This run uses the IHP SG13G2 PDK with a modified .lib file. The gates' delay, capacitance and power values were changed, so the results differ from those of the original IHP SG13G2. The other PDK files (.lef, .gds, wire RC) are unchanged.

### src/rtl/mycpu_pkg.sv
// Shared types for the mycpu fetch path: PC select encoding and fetch FSM states.
package mycpu_pkg;

  localparam int unsigned AwDefault = 16;
  localparam int unsigned DwDefault = 16;

  typedef enum logic [1:0] {
    PC_NOP = 2'b00,
    PC_INC = 2'b01,
    PC_BRA = 2'b10,
    PC_JMP = 2'b11
  } ps_t;

  typedef enum logic [2:0] {
    StIdle,
    StReq,
    StWait,
    StHold,
    StUpd
  } fetch_state_t;

endpackage

### src/rtl/fetch_ctrl.sv
// Instruction-fetch sequencer: single-outstanding imem read, hands the word to decode and
// drives the PC select/offset/target interface. All outputs are registered.
module fetch_ctrl
  import mycpu_pkg::*;
#(
  parameter int unsigned AW = AwDefault,
  parameter int unsigned DW = DwDefault
) (
  input  logic          clk,
  input  logic          rst_n,
  input  logic          fetch_en,
  input  logic [AW-1:0] pc_in,
  output ps_t           ps_out,
  output logic [AW-1:0] ia_out,
  output logic [AW-1:0] ra_out,
  output logic          imem_req,
  output logic [AW-1:0] imem_addr,
  input  logic          imem_gnt,
  input  logic          imem_rvalid,
  input  logic [DW-1:0] imem_rdata,
  output logic          ir_valid,
  output logic [DW-1:0] ir_out,
  output logic [AW-1:0] ir_pc,
  input  logic          dec_ready,
  input  logic          br_req,
  input  logic [AW-1:0] br_offset,
  input  logic          jmp_req,
  input  logic [AW-1:0] jmp_target,
  output logic          redir_ack
);

  fetch_state_t  state_q, state_d;
  logic          drop_q, drop_d;
  ps_t           ps_q, ps_d;
  logic [AW-1:0] ia_q, ia_d, ra_q, ra_d;
  logic          req_q, req_d;
  logic [AW-1:0] addr_q, addr_d;
  logic          ir_valid_q, ir_valid_d;
  logic [DW-1:0] ir_q, ir_d;
  logic [AW-1:0] ir_pc_q, ir_pc_d;
  logic          ack_q, ack_d;
  logic          redir, accept;

  always_comb begin
    state_d    = state_q;
    drop_d     = drop_q;
    ps_d       = PC_NOP;
    ia_d       = ia_q;
    ra_d       = ra_q;
    req_d      = req_q;
    addr_d     = addr_q;
    ir_valid_d = ir_valid_q;
    ir_d       = ir_q;
    ir_pc_d    = ir_pc_q;
    ack_d      = 1'b0;
    accept     = 1'b0;
    // A requester still sees its request high during the ack cycle; don't take it twice.
    redir      = (jmp_req | br_req) & ~ack_q;

    unique case (state_q)
      StIdle: begin
        if (redir) begin
          accept  = 1'b1;
          state_d = StUpd;
        end else if (fetch_en) begin
          state_d = StReq;
        end
      end
      StReq: begin
        // First REQ cycle samples pc_in, which has settled by now after the UPD cycle.
        if (!req_q) begin
          req_d  = 1'b1;
          addr_d = pc_in;
        end else if (imem_gnt) begin
          req_d   = 1'b0;
          state_d = StWait;
          if (redir) begin
            accept = 1'b1;
            drop_d = 1'b1;
          end
        end
      end
      StWait: begin
        if (imem_rvalid) begin
          if (drop_q || redir) begin
            accept  = redir;
            drop_d  = 1'b0;
            state_d = StUpd;
          end else begin
            ir_d       = imem_rdata;
            ir_pc_d    = addr_q;
            ir_valid_d = 1'b1;
            state_d    = StHold;
          end
        end else if (redir) begin
          accept = 1'b1;
          drop_d = 1'b1;
        end
      end
      StHold: begin
        if (redir) begin
          accept     = 1'b1;
          ir_valid_d = 1'b0;
          state_d    = StUpd;
        end else if (dec_ready) begin
          ps_d       = PC_INC;
          ir_valid_d = 1'b0;
          state_d    = StUpd;
        end
      end
      StUpd: begin
        if (redir) begin
          accept = 1'b1;
        end else begin
          state_d = fetch_en ? StReq : StIdle;
        end
      end
      default: state_d = StIdle;
    endcase

    if (accept) begin
      ack_d = 1'b1;
      if (jmp_req) begin
        ps_d = PC_JMP;
        ra_d = jmp_target;
      end else begin
        ps_d = PC_BRA;
        ia_d = br_offset;
      end
    end
  end

  always_ff @(posedge clk or negedge rst_n) begin
    if (!rst_n) begin
      state_q    <= StIdle;
      drop_q     <= 1'b0;
      ps_q       <= PC_NOP;
      ia_q       <= '0;
      ra_q       <= '0;
      req_q      <= 1'b0;
      addr_q     <= '0;
      ir_valid_q <= 1'b0;
      ir_q       <= '0;
      ir_pc_q    <= '0;
      ack_q      <= 1'b0;
    end else begin
      state_q    <= state_d;
      drop_q     <= drop_d;
      ps_q       <= ps_d;
      ia_q       <= ia_d;
      ra_q       <= ra_d;
      req_q      <= req_d;
      addr_q     <= addr_d;
      ir_valid_q <= ir_valid_d;
      ir_q       <= ir_d;
      ir_pc_q    <= ir_pc_d;
      ack_q      <= ack_d;
    end
  end

  assign ps_out    = ps_q;
  assign ia_out    = ia_q;
  assign ra_out    = ra_q;
  assign imem_req  = req_q;
  assign imem_addr = addr_q;
  assign ir_valid  = ir_valid_q;
  assign ir_out    = ir_q;
  assign ir_pc     = ir_pc_q;
  assign redir_ack = ack_q;

endmodule
### config.mk
export PLATFORM = ihp-sg13g2
export DESIGN_NAME = fetch_ctrl
export DESIGN_NICKNAME = d
export VERILOG_FILES = /design/src/rtl/mycpu_pkg.sv /design/src/rtl/fetch_ctrl.sv
export SDC_FILE = /design/constraint.sdc
export NUM_CORES = 1
export LEC_CHECK = 0
export BUFFER_PORTS_ARGS = -buffer_cell sg13g2_buf_4
export CAP_MARGIN = 25
export CORE_AREA = 20 20 137 140
export DETAILED_ROUTE_END_ITERATION = 6
export DIE_AREA = 0 0 157 160
export LIB_FILES = /design/modified/sg13g2_stdcell_typ_1p20V_25C.lib
export PLACE_DENSITY = 0.8
export REMOVE_ABC_BUFFERS = 1
export SETUP_SLACK_MARGIN = 0.15
export SLEW_MARGIN = 15
export SYNTH_ARGS = -nofsm -noshare
export SYNTH_HDL_FRONTEND = slang
export SYNTH_SLANG_ARGS = --single-unit
### constraint.sdc
create_clock -name clk -period 1.6 [get_ports clk]
set_input_delay 0.16 -clock clk [delete_from_list [all_inputs] [get_ports clk]]
set_output_delay 0.16 -clock clk [all_outputs]
set_load 0.1 [all_outputs]
### ihp-sg13g2_excerpts/config.mk
# From ihp-sg13g2/config.mk (excerpt)
# The design's config.mk overrides what is set with ?=.
export DONT_USE_CELLS += \
sg13g2_lgcp_1 \
sg13g2_sighold \
sg13g2_slgcp_1 \
sg13g2_dfrbp_2
export CORE_MARGIN ?= 17.5
export PLACE_DENSITY ?= 0.65
export MIN_ROUTING_LAYER    ?= Metal2
export MAX_ROUTING_LAYER    ?= Metal5
### ihp-sg13g2_excerpts/tech.lef
# From ihp-sg13g2/lef/sg13g2_tech.lef (excerpt)
LAYER Metal1
  TYPE ROUTING ;
  DIRECTION HORIZONTAL ;
  PITCH 0.42 ;
  WIDTH 0.16 ;
END Metal1
LAYER Metal2
  TYPE ROUTING ;
  DIRECTION VERTICAL ;
  PITCH 0.48 ;
  WIDTH 0.20 ;
END Metal2
LAYER Metal3
  TYPE ROUTING ;
  DIRECTION HORIZONTAL ;
  PITCH 0.42 ;
  WIDTH 0.20 ;
END Metal3
LAYER Metal4
  TYPE ROUTING ;
  DIRECTION VERTICAL ;
  PITCH 0.48 ;
  WIDTH 0.20 ;
END Metal4
LAYER Metal5
  TYPE ROUTING ;
  DIRECTION HORIZONTAL ;
  PITCH 0.42 ;
  WIDTH 0.20 ;
END Metal5
# From ihp-sg13g2/lef/sg13g2_stdcell.lef (excerpt)
SITE CoreSite
  CLASS CORE ;
  SIZE 0.48 BY 3.78 ;
END CoreSite
### ihp-sg13g2_excerpts/setRC.tcl
# From ihp-sg13g2/setRC.tcl (excerpt)
# Resistance in kohm and capacitance in pF, per um of wire. Final timing uses extracted values instead.
set_layer_rc -layer Metal2 -resistance 2.53519E-03 -capacitance 1.69121E-04
set_layer_rc -layer Metal3 -resistance 1.54329E-03 -capacitance 1.82832E-04
set_layer_rc -layer Metal4 -resistance 6.31424E-04 -capacitance 1.66454E-04
set_layer_rc -layer Metal5 -resistance 6.84051E-04 -capacitance 8.57431E-05
set_wire_rc -signal -resistance 2.07259E-03 -capacitance 1.73072E-04
set_wire_rc -clock -resistance 2.48603E-03 -capacitance 1.44812E-04
### ihp-sg13g2_excerpts/modified/cells.lib
/* Modified .lib (not the original IHP SG13G2 values) */
/* Excerpt of the modified library that the flow read. Cells: for some kinds of gate, the type with
   the most instances after synthesis (run 1). It also covers part of the worst setup path after
   synthesis (run 1). Delay tables are given for some arcs of that path, cut to the rows and columns
   near its slews and loads. Of an arc's conditions, only those that set its delay on the path are
   kept. The other tables are samples, cut to their first index points. Everything else is left out.
   */
/* /design/modified/sg13g2_stdcell_typ_1p20V_25C.lib (modified) */
library (sg13g2_stdcell_typ_1p20V_25C) {
  delay_model : table_lookup;
  capacitive_load_unit (1,pf);
  leakage_power_unit : "1pW";
  time_unit : "1ns";
  voltage_unit : "1V";
  input_threshold_pct_fall : 50;
  input_threshold_pct_rise : 50;
  nom_voltage : 1.2;
  output_threshold_pct_fall : 50;
  output_threshold_pct_rise : 50;
  slew_lower_threshold_pct_fall : 20;
  slew_lower_threshold_pct_rise : 20;
  slew_upper_threshold_pct_fall : 80;
  slew_upper_threshold_pct_rise : 80;
  power_lut_template (POWER_7x7ds1) {
    variable_1 : input_transition_time;
    variable_2 : total_output_net_capacitance;
  }
  lu_table_template (TIMING_DELAY_7x7ds1) {
    variable_1 : input_net_transition;
    variable_2 : total_output_net_capacitance;
  }
  power_lut_template (passive_POWER_7x1ds1) {
    variable_1 : input_transition_time;
  }
  cell (sg13g2_a21oi_1) {
    area : 9.072;
    cell_leakage_power : 80.1339;
    pin (Y) {
      direction : "output";
      function : "!((A1*A2)+B1)";
    }
    pin (A1) {
      direction : "input";
      capacitance : 0.00298378;
    }
    pin (A2) {
      direction : "input";
      capacitance : 0.003019;
    }
    pin (B1) {
      direction : "input";
      capacitance : 0.00284951;
    }
  }
  cell (sg13g2_a21oi_2) {
    area : 14.5152;
    pin (Y) {
      direction : "output";
      function : "!((A1*A2)+B1)";
      timing () {
        related_pin : "A1";
        timing_sense : negative_unate;
        timing_type : combinational;
        cell_fall (TIMING_DELAY_7x7ds1) {
          index_1 ("0.174, 0.3294, 0.6408");
          index_2 ("0.001, 0.0468");
          values ( \
            "0.0742121, 0.19549", \
            "0.0956322, 0.249198", \
            "0.125491, 0.329229" \
          );
        }
      }
    }
    pin (A1) {
      direction : "input";
      capacitance : 0.00575491;
    }
    pin (A2) {
      direction : "input";
      capacitance : 0.00601948;
    }
    pin (B1) {
      direction : "input";
      capacitance : 0.00558371;
    }
  }
  cell (sg13g2_and2_1) {
    area : 9.072;
    cell_leakage_power : 82.566;
    pin (X) {
      direction : "output";
      function : "(A*B)";
    }
    pin (A) {
      direction : "input";
      capacitance : 0.00348331;
    }
    pin (B) {
      direction : "input";
      capacitance : 0.00347448;
    }
  }
  cell (sg13g2_and3_1) {
    area : 12.7008;
    pin (X) {
      direction : "output";
      function : "(A*B*C)";
      timing () {
        related_pin : "C";
        timing_sense : positive_unate;
        timing_type : combinational;
        cell_rise (TIMING_DELAY_7x7ds1) {
          index_1 ("0.0186, 0.0966, 0.174");
          index_2 ("0.001, 0.0234, 0.039");
          values ( \
            "0.12253, 0.212206, 0.264692", \
            "0.15708, 0.247533, 0.299903", \
            "0.181807, 0.273995, 0.326665" \
          );
        }
      }
    }
    pin (A) {
      direction : "input";
      capacitance : 0.00347394;
    }
    pin (B) {
      direction : "input";
      capacitance : 0.00344474;
    }
    pin (C) {
      direction : "input";
      capacitance : 0.0034558;
    }
  }
  cell (sg13g2_buf_16) {
    area : 45.36;
    pin (X) {
      direction : "output";
      function : "A";
      timing () {
        related_pin : "A";
        timing_sense : positive_unate;
        timing_type : combinational;
        cell_rise (TIMING_DELAY_7x7ds1) {
          index_1 ("0.0186, 0.0966, 0.174");
          index_2 ("0.001, 0.3744");
          values ( \
            "0.0531711, 0.123445", \
            "0.0889295, 0.160337", \
            "0.112125, 0.185448" \
          );
        }
      }
    }
    pin (A) {
      direction : "input";
      capacitance : 0.0197779;
    }
  }
  cell (sg13g2_buf_4) {
    area : 14.5152;
    cell_leakage_power : 165.303;
    pin (X) {
      direction : "output";
      function : "A";
    }
    pin (A) {
      direction : "input";
      capacitance : 0.00429449;
    }
  }
  cell (sg13g2_dfrbpq_1) {
    area : 48.9888;
    cell_leakage_power : 250.153;
    pin (Q) {
      direction : "output";
      function : "IQ";
      timing () {
        related_pin : "CLK";
        timing_sense : non_unate;
        timing_type : rising_edge;
        cell_rise (TIMING_DELAY_7x7ds1) {
          index_1 ("0.0186, 0.0966, 0.174");
          index_2 ("0.108, 0.18");
          values ( \
            "0.538415, 0.773444", \
            "0.583235, 0.818414", \
            "0.613312, 0.848398" \
          );
        }
      }
    }
    pin (CLK) {
      direction : "input";
      capacitance : 0.00282507;
      internal_power () {
        rise_power (passive_POWER_7x1ds1) {
          index_1 ("0.0186, 0.0966");
          values ( \
            "0.0079537, 0.00767556" \
          );
        }
      }
    }
    pin (D) {
      direction : "input";
      capacitance : 0.00144801;
    }
    pin (RESET_B) {
      direction : "input";
      capacitance : 0.00518839;
    }
    ff (IQ,IQN) {
      clear : "RESET_B'";
      clocked_on : "CLK";
      next_state : "D";
    }
  }
  cell (sg13g2_inv_1) {
    area : 5.4432;
    cell_leakage_power : 32.7617;
    pin (Y) {
      direction : "output";
      function : "!(A)";
      timing () {
        related_pin : "A";
        timing_sense : negative_unate;
        timing_type : combinational;
        cell_rise (TIMING_DELAY_7x7ds1) {
          index_1 ("0.0186, 0.0966, 0.174");
          index_2 ("0.001, 0.0234, 0.039");
          values ( \
            "0.0238551, 0.0984804, 0.148639", \
            "0.0462067, 0.14776, 0.199917", \
            "0.0573728, 0.186795, 0.245035" \
          );
        }
      }
    }
    pin (A) {
      direction : "input";
      capacitance : 0.00283878;
    }
  }
  cell (sg13g2_mux2_1) {
    area : 18.144;
    cell_leakage_power : 162.584;
    pin (X) {
      direction : "output";
      function : "(!S*A0)+(S*A1)";
      timing () {
        related_pin : "S";
        timing_sense : negative_unate;
        timing_type : combinational;
        when : "(A0 * !A1)";
        cell_fall (TIMING_DELAY_7x7ds1) {
          index_1 ("0.0186, 0.0966");
          index_2 ("0.001, 0.0234");
          values ( \
            "0.144151, 0.212871", \
            "0.178872, 0.247517" \
          );
        }
      }
      internal_power () {
        related_pin : "S";
        rise_power (POWER_7x7ds1) {
          index_1 ("0.0186, 0.0966, 0.174");
          index_2 ("0.001, 0.0234, 0.039");
          values ( \
            "0.00816909, 0.00851163, 0.00853638", \
            "0.00808689, 0.00841206, 0.00846462", \
            "0.00805881, 0.00832026, 0.0083757" \
          );
        }
      }
    }
    pin (A0) {
      direction : "input";
      capacitance : 0.00333666;
    }
    pin (A1) {
      direction : "input";
      capacitance : 0.00346153;
    }
    pin (S) {
      direction : "input";
      capacitance : 0.00606037;
    }
  }
  cell (sg13g2_nand2_1) {
    area : 7.2576;
    cell_leakage_power : 30.8733;
    pin (Y) {
      direction : "output";
      function : "!(A*B)";
      timing () {
        related_pin : "A";
        timing_sense : negative_unate;
        timing_type : combinational;
        cell_rise (TIMING_DELAY_7x7ds1) {
          index_1 ("0.0186, 0.0966, 0.174");
          index_2 ("0.001, 0.0234, 0.039");
          values ( \
            "0.0199918, 0.0764371, 0.114484", \
            "0.0384609, 0.113971, 0.153376", \
            "0.0476778, 0.143711, 0.187822" \
          );
        }
      }
    }
    pin (A) {
      direction : "input";
      capacitance : 0.00285707;
    }
    pin (B) {
      direction : "input";
      capacitance : 0.00294834;
    }
  }
  cell (sg13g2_nor2_1) {
    area : 7.2576;
    cell_leakage_power : 65.5096;
    pin (Y) {
      direction : "output";
      function : "!(A+B)";
      timing () {
        related_pin : "A";
        timing_sense : negative_unate;
        timing_type : combinational;
        cell_rise (TIMING_DELAY_7x7ds1) {
          index_1 ("0.0186, 0.0966, 0.174");
          index_2 ("0.001, 0.0234, 0.039");
          values ( \
            "0.04027, 0.166, 0.252188", \
            "0.0629862, 0.195878, 0.282356", \
            "0.0753293, 0.221948, 0.309529" \
          );
        }
      }
    }
    pin (A) {
      direction : "input";
      capacitance : 0.00425695;
    }
    pin (B) {
      direction : "input";
      capacitance : 0.00408668;
    }
  }
  cell (sg13g2_o21ai_1) {
    area : 9.072;
    cell_leakage_power : 78.5168;
    pin (Y) {
      direction : "output";
      function : "!((A1+A2)*B1)";
      timing () {
        related_pin : "A2";
        timing_sense : negative_unate;
        timing_type : combinational;
        cell_rise (TIMING_DELAY_7x7ds1) {
          index_1 ("0.0966, 0.174, 0.3294");
          index_2 ("0.001, 0.0234");
          values ( \
            "0.066802, 0.191514", \
            "0.0824919, 0.217964", \
            "0.105128, 0.267134" \
          );
        }
      }
      internal_power () {
        related_pin : "B1";
        rise_power (POWER_7x7ds1) {
          index_1 ("0.0186, 0.0966");
          index_2 ("0.001, 0.0234");
          values ( \
            "0.00112199, 0.00146223", \
            "0.00102038, 0.00130586" \
          );
        }
      }
    }
    pin (A1) {
      direction : "input";
      capacitance : 0.0047876;
    }
    pin (A2) {
      direction : "input";
      capacitance : 0.00474365;
    }
    pin (B1) {
      direction : "input";
      capacitance : 0.00455767;
    }
  }
  cell (sg13g2_or2_1) {
    area : 9.072;
    cell_leakage_power : 44.809;
    pin (X) {
      direction : "output";
      function : "(A+B)";
      timing () {
        related_pin : "A";
        timing_sense : positive_unate;
        timing_type : combinational;
        cell_rise (TIMING_DELAY_7x7ds1) {
          index_1 ("0.0186, 0.0966");
          index_2 ("0.001, 0.0234");
          values ( \
            "0.0704584, 0.152926", \
            "0.116913, 0.200035" \
          );
        }
      }
    }
    pin (A) {
      direction : "input";
      capacitance : 0.00251812;
    }
    pin (B) {
      direction : "input";
      capacitance : 0.00234306;
    }
  }
}
(results with the modified .lib)
# Yosys cells after proc, flatten, opt, wreduce, memory -nomap -nowiden
# Cells that the tools add are included.
[word_totals]
regBits = 89
input_bits = 72
output_inout_bits = 85
wordCells = 77
[classes]
mux = 36
bitwise = 6
n_eq_ne = 12
n_reduce_logical = 12
[ops]
columns = ["cell", "count"]
rows = [
  ["2-to-1 mux 3 bit", 9],
  ["2-to-1 mux 1 bit", 22],
  ["one-hot mux 3 bit (5 select lines)", 1],
  ["!= test 2 bit, second input constant", 5],
  ["!= test 3 bit, second input constant", 3],
  ["AND reduction 4 bit", 2],
  ["== test 3 x 2 -> 1 bit, second input constant", 2],
  ["AND reduction 2 bit", 3],
  ["AND reduction 6 bit", 1],
  ["inverter 1 bit", 4],
  ["one-hot mux 1 bit (2 select lines)", 2],
  ["nonzero test 2 bit", 2],
  ["== test 3 x 1 -> 1 bit, second input constant", 1],
  ["== test 3 bit, second input constant", 1],
  ["logical NOT 3 bit", 1],
  ["one-hot mux 1 bit (3 select lines)", 1],
  ["AND reduction 3 bit", 1],
  ["OR reduction 3 bit", 1],
  ["2-to-1 mux 2 bit", 1],
  ["bitwise AND 1 bit", 1],
  ["logical OR 1 bit", 1],
  ["OR 1 bit", 1],
]

# Depth between registers and ports, before layout
# Gate-level depths: netlist (run 1).
[depth]
word_depth = 7
ltp_mapped = 7
mapped_depth_nobuf = 4

# Worst setup path before layout (run 1)
# OpenSTA, ideal clock, no wires.
[synth_path]
path_type = "register to register"
start = "register req_q (netlist: imem_req)"
end = "register ra_q[10] (netlist: ra_out[10])"
required_ns = 1.449
synth_period_minus_slack_ns = 1.518
n_path_buf = 2
arrival_time_ns = 1.367
stages_incl_launch_ff = 7
path_slack_ns = 0.082
path_cell_list = "dfrbpq_1 -> a21oi_2 -> o21ai_1 -> and3_1 -> buf_8 -> buf_16 -> mux2_1"
[synth_between]
elab_chain_cells = 3
[synth_rtl]
columns = ["element", "line", "rtl"]
rows = [
  ["start: declaration", "fetch_ctrl.sv:36", "logic req_q, req_d;"],
  ["start signal: assignment", "fetch_ctrl.sv:152", "req_q <= req_d;"],
  ["2-to-1 mux 1 bit", "fetch_ctrl.sv:71", "if (!req_q) begin"],
  ["one-hot mux 1 bit (3 select lines)", "fetch_ctrl.sv:60", "unique case (state_q)"],
  ["AND reduction 2 bit (no source line)", "n/a", ""],
  ["end signal: assignment", "fetch_ctrl.sv:151", "ra_q <= ra_d;"],
  ["end: declaration", "fetch_ctrl.sv:35", "logic [AW-1:0] ia_q, ia_d, ra_q, ra_d;"],
]
# Every way passes these cells.
# A chain may end at the register's enable or synchronous reset.

# Worst setup path in the final report (run 1)
[layout_path]
start = "register state_q[1]"
end = "register ir_pc_q[5] (netlist: ir_pc[5])"
[layout_between]
elab_chain_cells = 2
[layout_rtl]
columns = ["element", "line", "rtl"]
rows = [
  ["start: declaration", "fetch_ctrl.sv:32", "fetch_state_t state_q, state_d;"],
  ["start signal: assignment", "fetch_ctrl.sv:135", "state_q <= StIdle;"],
  ["start signal: assignment", "fetch_ctrl.sv:147", "state_q <= state_d;"],
  ["== test 3 x 2 -> 1 bit", "fetch_ctrl.sv:60", ""],
  ["AND reduction 3 bit (no source line)", "n/a", ""],
  ["end signal: assignment", "fetch_ctrl.sv:156", "ir_pc_q <= ir_pc_d;"],
  ["end: declaration", "fetch_ctrl.sv:40", "logic [AW-1:0] ir_pc_q, ir_pc_d;"],
]
# Every way passes these cells.

# Cells and area after synthesis (run 1), for the excerpt's cell types
[synth_cell_usage]
columns = ["cell_type", "count", "total_area_um2"]
rows = [
  ["dfrbpq_1", 88, 4311.0],
  ["mux2_1", 74, 1342.7],
  ["o21ai_1", 8, 72.6],
  ["a21oi_1", 7, 63.5],
  ["buf_4", 4, 58.1],
  ["nor2_1", 4, 29.0],
  ["buf_16", 3, 136.1],
  ["or2_1", 3, 27.2],
  ["nand2_1", 3, 21.8],
  ["inv_1", 3, 16.3],
  ["and2_1", 2, 18.1],
  ["a21oi_2", 1, 14.5],
  ["and3_1", 1, 12.7],
  ["other types (15)", 28, 415.5],
  ["all cells", 229, 6539.1],
]

# Slew, load and delay along the worst setup path after synthesis (run 1)
# OpenSTA, ideal clock, no wires.
[synth_launch]
path_type = "register to register"
launch_clock_arrival_ns = 0.0000
[synth_arcs]
columns = ["cell_type", "pins", "edge_in_out", "input_slew_ns", "output_load_pF", "arc_delay_ns", "t_out_ns"]
rows = [
  ["dfrbpq_1", "CLK -> Q", "rise -> rise", 0.0000, 0.1200, 0.5668, 0.5668],
  ["a21oi_2", "A1 -> Y", "rise -> fall", 0.5786, 0.0091, 0.1539, 0.7207],
  ["o21ai_1", "A2 -> Y", "fall -> rise", 0.1155, 0.0102, 0.1227, 0.8434],
  ["and3_1", "C -> X", "rise -> rise", 0.1103, 0.0101, 0.1983, 1.0417],
  ["buf_8", "A -> X", "rise -> rise", 0.0710, 0.0628, 0.1005, 1.1422],
  ["buf_16", "A -> X", "rise -> rise", 0.0439, 0.0576, 0.0754, 1.2176],
  ["mux2_1", "S -> X", "rise -> fall", 0.0278, 0.0015, 0.1496, 1.3673],
]
[synth_capture]
arrival_time_ns = 1.3673
required_ns = 1.4495
path_slack_ns = 0.0822

(results with the modified .lib)
==> results of run 1 <==
metrics by stage:
step | instances | util, %
after floorplan | 217 | -
after global placement | 400 | 63.91
after detailed placement | 400 | 63.91
after CTS | 425 | 67.30
after global routing | 437 | 68.79
final | 437 | 68.79
area by class of cell:
cell class	instances	area, um2
sequential	88	4311
fill	577	4266
timing repair buffer	195	2680
multi-input combinational	125	1920
clock buffer	25	464.5
inverter	4	27.22
state kept, by name, summed over array words and instances (netlist names):
signal and cells:
drop_q 1, ia_out 16, imem_addr 16, imem_req 1, ir_out 16, ir_pc 16
ir_valid 1, ps_out 1, ra_out 16, redir_ack 1, state_q 3
final timing paths:
kind,startpoint,to
max in group asynchronous,rst_n,drop_q
hold / removal,imem_rdata[7],ir_out[7]
setup reg to reg,state_q[1],ir_pc[5]
hold reg to reg,ir_valid,ir_valid
min in group asynchronous,rst_n,ir_pc[5]
setup / recovery,state_q[1],ir_pc[5]
layer usage:
| layer | GRT usage, % | vias up |
|---|---|---|
| Metal4 | 0 | 0 |
| Metal5 | 0 | - |
| Metal1 | - | 1286 |
| Metal2 | 20.33 | 1058 |
| Metal3 | 10.75 | 20 |
worst max-delay path, cell delays in order, from the launching register on:
cell,delay (ns)
dfrbpq_1,0.23
buf_1,0.17
nand2b_2,0.12
nor3_2,0.13
nand3_1,0.10
buf_4,0.10
buf_1,0.15
mux2_1,0.18
power by group through the flow:
stage,Combinational [mW],Sequential (mW),Clock [mW]
2_1_floorplan,0.864,6.65,0
5_1_grt,5.90,3.66,1.68
6_report,5.71,3.57,1.57
4_1_cts,5.74,3.58,1.61
3_3_place_gp,5.69,3.57,0
3_5_place_dp,5.72,3.60,0
placed cells by master (no fill, tap or decap):
| cell type | netlist | routed |
|---|---|---|
| nand2_1 | 3 | 3 |
| nand3b_1 | 1 | 1 |
| buf_8 | 3 | 16 |
| o21ai_1 | 8 | 8 |
| a21oi_2 | 1 | 1 |
| or3_1 | 1 | 1 |
| nand2b_1 | 2 | 2 |
| nor3_2 | 2 | 2 |
| nor3_1 | 1 | 1 |
| nand2b_2 | 2 | 2 |
| and3_1 | 1 | 1 |
| a21oi_1 | 7 | 7 |
| inv_4 | 1 | 1 |
| a22oi_1 | 1 | 1 |
| and2_1 | 2 | 2 |
| nor2b_1 | 1 | 1 |
| dfrbpq_1 | 88 | 88 |
| buf_1 | 1 | 20 |
| or2_1 | 3 | 3 |
| nor2_1 | 4 | 4 |
| buf_2 | 1 | 13 |
| mux2_2 | 7 | 7 |
| nand3_1 | 2 | 2 |
| inv_1 | 3 | 3 |
| buf_4 | 4 | 159 |
| dlygate4sd3_1 | 0 | 12 |
| mux2_1 | 74 | 74 |
| a21o_1 | 2 | 2 |
cell families after synthesis:
kind of cell | after synthesis
DFF | 88
buffers and inverters | 16
and+or+nand+nor | 25
AOI/OAI and AO/OA | 19
muxes | 81
what timing repair did:
item                                   4_1_cts  5_1_grt
endpoints found under the hold margin        0       12
resized for setup                            0        4
setup endpoints to repair                    0       22
hold buffers                                 0       12
==> flow_metrics.py, run 1 <==
metrics = {
    "yosys": {
        "synth_ff_type": "dfrbpq_1",
        "synth-compound-area-share_pct": 2.857,
        "yosysMostFrequentCell": "dfrbpq_1",
        "yosysWarnings": 1,
        "synthTopCellsByArea": "dfrbpq_1 (66%), mux2_1 (21%), mux2_2 (2.1%), buf_16 (2.1%), o21ai_1 (1.1%)",
        "synth_xor_area_share_pct": 0,
        "synth_cell_types": 28,
        "synth.area.mux_share_pct": 22.67,
        "yosys.area_share.simple_pct": 3.829,
        "synth.avg_cell_area_um2": 28.56,
        "netlist_instances": 229,
        "synth_top_cells_by_count": "dfrbpq_1 (88), mux2_1 (74), o21ai_1 (8), a21oi_1 (7), mux2_2 (7)",
        "yosysTopAreaCellShare_pct": 65.93,
        "synth_comb_area_leader": "multiplexers",
        "ys_ff_latch": 88,
        "yosysTopAreaCell": "dfrbpq_1",
        "syn-cell-area_um2": 6539,
        "synth-seq-area-share_pct": 65.93,
    },
    "cts": {
        "cts_tree": "built",
        "cts_buffers": 17,
        "cts.sinks": 88,
        "postCtsSetupBuffers": 0,
        "insertion_delay_ns": 0.33,
        "htreeDepth": 4,
        "cts_buffer_depth": 2,
        "clk_pin_slew_ns": 0.04,
        "cts_root_buffer": "buf_4",
    },
    "floorplanning": {
        "tapCellCount": 0,
        "die_w_um": 157,
        "die_h_um": 160,
        "core_um2": 13670,
        "num_rows": 31,
        "initial_core_util_pct": 47.84,
        "pin_count": 157,
        "die_area_um2": 25120,
    },
    "global_routing": {
        "grt-ovfl-total": 0,
        "grt_pass1_wl_um": 20460,
        "grt_pass1_vias": 2662,
        "grt_start_max_net_pins": 17,
        "track_usage_pct": 7.521,
        "antenna_found_initial": 0,
    },
    "detailed_routing": {
        "wire_per_inst_um": 31.37,
        "vias": 2364,
        "postRouteAntennaNets": 0,
        "drt-metal2-wl_um": 8256,
        "drt_iter0_markers": 82,
        "vias_per_cell": 5.410,
        "wl_um": 13710,
        "first_pass_iters": 4,
        "metal3_length_um": 5348,
        "route.detailed.drc": 0,
        "wl_metal4_um": 104,
        "top_layer_used": "Metal4",
    },
    "worst_setup_path": {
        "cp_max_fo": 7,
        "critPathKind": "register to register",
        "endpoint_kind": "register",
        "rrSetupSlack_ns": 0.26,
        "reg2reg_depth": 7,
        "cp.arrival_ns": 1.53,
        "required_ns": 1.79,
        "start_kind": "register",
    },
    "place": {
        "numPortBuffers": 156,
        "place_congestion": 0.5526,
        "place_area_um2": 8735,
        "dp_slack_ns": 0.2133,
        "dp.final_hpwl_um": 11160,
    },
    "power_and_ir_drop": {
        "power.density_nw_per_um2": 1155,
        "power_frac_seq_pct": 32.9,
        "p_switching_mw": 4.924,
        "p_total_mw": 10.86,
        "leakagePower_nw": 191.0,
        "p_clk_share_pct": 14.5,
        "peakVddDrop_mv": 18.45,
        "swShare_pct": 45.35,
        "p_comb_share_pct": 52.6,
        "p_int_mw": 5.933,
    },
    "layout": {
        "syn_to_final_growth_pct": 43.78,
        "design_area_um2": 9402,
        "layout-drive-gt1-share_pct": 46.00,
        "final_nets": 503,
        "n_antenna_cell": 0,
    },
    "timing": {
        "tns_ns": 0,
        "finalHoldViolCount": 0,
        "tightest_slew_ns": 0.2911,
        "maxSlewViolCount": 0,
        "setup_ws_ns": 0.2638,
        "period_needed_ns": 1.336,
        "setup_viol": 0,
        "timing.hold.ws_ns": 0.02412,
        "rsz0062_at_grt": "no",
        "fin_skew_ns": 0.003668,
        "post-route-period-util_pct": 83.51,
        "max_slew_margin_pct": 88.39,
        "clock.fmax_mhz": 748.4,
        "drv_fanout": 1,
    },
    "min_path": {
        "hold_path.class": "input port to register",
        "min_path_cells": 2,
    },
    "status": {
        "violations": "fanout limit",
        "status": "finished, violations left",
    },
    "flow_run": {
        "cap_violations": 0,
    },
}
No activity file was read; power rests on OpenSTA's default activity.
==> run 2, diff against run 1 <==
ABC_AREA = 1   (was default)
CORE_AREA = 20 20 143 146   (was 20 20 137 140)
DIE_AREA = 0 0 163 166   (was 0 0 157 160)
PLACE_DENSITY = 0.78   (was 0.8)
clock period = 1.2 ns   (was 1.6 ns; I/O delays follow)
(results with the modified .lib)
==> flow_metrics.py, run 2 <==
metrics = {
    "status": {
        "status": "finished, violations left",
        "violations": "fanout limit",
    },
    "detailed_routing": {
        "first_pass_iters": 4,
        "wl_metal4_um": 554,
        "top_layer_used": "Metal4",
        "vias": 3653,
        "drt-metal2-wl_um": 10510,
        "wl_um": 18410,
        "route.detailed.drc": 0,
        "vias_per_cell": 5.219,
        "drt_iter0_markers": 158,
        "metal3_length_um": 7338,
        "wire_per_inst_um": 26.29,
        "postRouteAntennaNets": 0,
    },
    "cts": {
        "cts.sinks": 88,
        "cts_buffer_depth": 2,
        "cts_root_buffer": "buf_4",
        "clk_pin_slew_ns": 0.03,
        "cts_tree": "built",
        "insertion_delay_ns": 0.33,
        "cts_buffers": 17,
        "htreeDepth": 4,
    },
    "yosys": {
        "yosysWarnings": 1,
        "yosys.area_share.simple_pct": 13.77,
        "yosysTopAreaCell": "dfrbpq_1",
        "synth.avg_cell_area_um2": 16.66,
        "netlist_instances": 401,
        "synthTopCellsByArea": "dfrbpq_1 (65%), o21ai_1 (9.8%), nand2_1 (9.7%), inv_1 (6.3%), a21oi_1 (2.7%)",
        "synth-seq-area-share_pct": 64.51,
        "yosysTopAreaCellShare_pct": 64.51,
        "synth_comb_area_leader": "simple AND/OR/NAND/NOR gates",
        "synth-compound-area-share_pct": 12.49,
        "ys_ff_latch": 88,
        "synth_xor_area_share_pct": 0,
        "syn-cell-area_um2": 6682,
        "synth_top_cells_by_count": "nand2_1 (89), dfrbpq_1 (88), inv_1 (77), o21ai_1 (72)",
        "synth.area.mux_share_pct": 0,
        "synth_ff_type": "dfrbpq_1",
        "synth_cell_types": 17,
        "yosysMostFrequentCell": "nand2_1",
    },
    "worst_setup_path": {
        "critical_path.startpoint": "state_q[1]",
        "critPathKind": "register to register",
        "slowest_delay_ns": 0.24,
        "crit_family": "buffers and inverters",
        "crit_path_end": "ir_out[1]",
        "required_ns": 1.37,
        "critical_path.reg2reg.endpoint": "ir_out[1]",
        "endpoint_kind": "register",
        "start_kind": "register",
        "rrSetupSlack_ns": 0.12,
        "crit_cells": 8,
        "reg2reg_depth": 8,
        "cpMaxStageDelayCell": "dfrbpq_2",
        "critical_path_buf_inv_count": 4,
        "cp.arrival_ns": 1.25,
        "cp_max_fo": 8,
        "crit_chain": "inv_4 -> nor2_2 -> nand2_2 -> inv_2 -> nand3_1 -> buf_8 -> buf_8 -> o21ai_1",
        "r2r-start": "state_q[1]",
        "worst_path_most_repeated_cell": "buf_8",
    },
    "floorplanning": {
        "num_rows": 32,
        "core_um2": 14810,
        "pin_count": 157,
        "initial_core_util_pct": 45.13,
        "die_w_um": 163,
        "die_area_um2": 27060,
        "tapCellCount": 0,
        "die_h_um": 166,
    },
    "timing": {
        "tightest_slew_ns": 0.2361,
        "finalHoldViolCount": 0,
        "rsz0062_at_grt": "yes",
        "tns_ns": 0,
        "drv_fanout": 1,
        "maxSlewViolCount": 0,
        "post-route-period-util_pct": 90.28,
        "fin_skew_ns": 0.002688,
        "timing.hold.ws_ns": 0.08214,
        "setup_ws_ns": 0.1166,
        "max_slew_margin_pct": 90.58,
        "clock.fmax_mhz": 923.0,
        "setup_viol": 0,
        "period_needed_ns": 1.083,
    },
    "power_and_ir_drop": {
        "leakagePower_nw": 180.2,
        "p_total_mw": 15.70,
        "peakVddDrop_mv": 20.55,
        "power.density_nw_per_um2": 1407,
    },
    "global_routing": {
        "grt_pass1_vias": 3672,
        "grt-ovfl-total": 0,
        "grt_start_max_net_pins": 17,
        "grt_pass1_wl_um": 26870,
        "track_usage_pct": 8.955,
        "antenna_found_initial": 0,
    },
    "min_path": {
        "min_path_cells": 4,
        "hold_path.class": "input port to register",
    },
    "layout": {
        "final_nets": 766,
        "fill_cells": 584,
        "n_antenna_cell": 0,
        "syn_to_final_growth_pct": 67.06,
        "final_cell_mix": "buf_4 (172), dfrbpq_1 (84), nand2_1 (80)",
        "layout-drive-gt1-share_pct": 34.29,
        "final_common_cell": "buf_4",
    },
    "place": {
        "dp.final_hpwl_um": 12680,
        "place_congestion": 0.5569,
        "dp_slack_ns": -0.01009,
        "numPortBuffers": 156,
    },
    "flow_run": {
        "cap_violations": 0,
    },
}
==> run 2: changes by cell type in the layout (fill, tap and decap cells not counted), moves of 5 or more <==
cell / previous run / this run
inv_1: 3 / 72
a21oi_1: 7 / 20
mux2_2: 7 / 0
o21ai_1: 8 / 72
nand2_1: 3 / 80
buf_4: 159 / 172
buf_1: 20 / 38
mux2_1: 74 / 0
nand3_1: 2 / 7
inv_2: 0 / 7
nor2_1: 4 / 19
nand2_2: 0 / 10
buf_8: 16 / 25
dlygate4sd3_1: 12 / 66
==> run 2: worst min path at each step <==
stage                  start         end  slack, ns
2_1_floorplan      dec_ready   ps_out[0]       0.22
3_3_place_gp       dec_ready   ps_out[0]       0.30
5_1_grt          imem_rvalid      drop_q       0.07
3_5_place_dp   jmp_target[2]   ra_out[2]       0.30
4_1_cts              jmp_req  ra_out[10]       0.06
6_report            imem_gnt    imem_req       0.08
==> run 2: kinds of logic (layout without fill, tap and decap cells) <==
| family | count (synthesis) | after routing |
|---|---|---|
| compound gates | 92 | 92 |
| buf+inv | 99 | 398 |
| flops | 88 | 88 |
| simple gates | 122 | 122 |
==> run 2: per-stage QoR <==
stage                     instance area [um2]  util (%)  std cells
after floorplan                          6506         -        382
after global placement                   9181     62.01        589
after detailed placement                 9181     62.01        589
after CTS                               10890     73.54        687
after global routing                    11160     75.40        700
final                                   11160     75.40        700
==> run 2: tightest hold or removal path, stage by stage <==
cell	delay (ns)
buf_4	0.07
a21oi_1	0.08
nand2_1	0.06
o21ai_1	0.04
==> run 2: power breakdown <==
group          total (mW)  internal (mW)  switching (mW)
Clock                2.11           1.34           0.775
Combinational        8.78           2.55            6.23
Sequential           4.81           4.25           0.564
Total                15.7           8.14            7.57
==> run 2: cell type report <==
| class | instances | area [um2] | share of cell area, % |
|---|---|---|---|
| multi-input combinational | 214 | 1798 | 16.11 |
| inverter | 80 | 453.6 | 4.063 |
| sequential | 88 | 4318 | 38.68 |
| clock buffer | 25 | 464.5 | 4.161 |
| timing repair buffer | 293 | 4130 | 36.99 |
==> run 2: layer usage <==
metal   up-vias  track usage, %
Metal5        -               0
Metal4        0         0.08232
Metal3       93           12.59
Metal2     1662           24.43
Metal1     1898               -
==> run 2: repair_timing <==
action,in CTS,in global routing
endpoints found under the hold margin,66,0
hold buffers,66,0
pin swaps,3,7
gates resized for setup,30,35
setup buffers,7,13
endpoints found under the setup margin,78,83
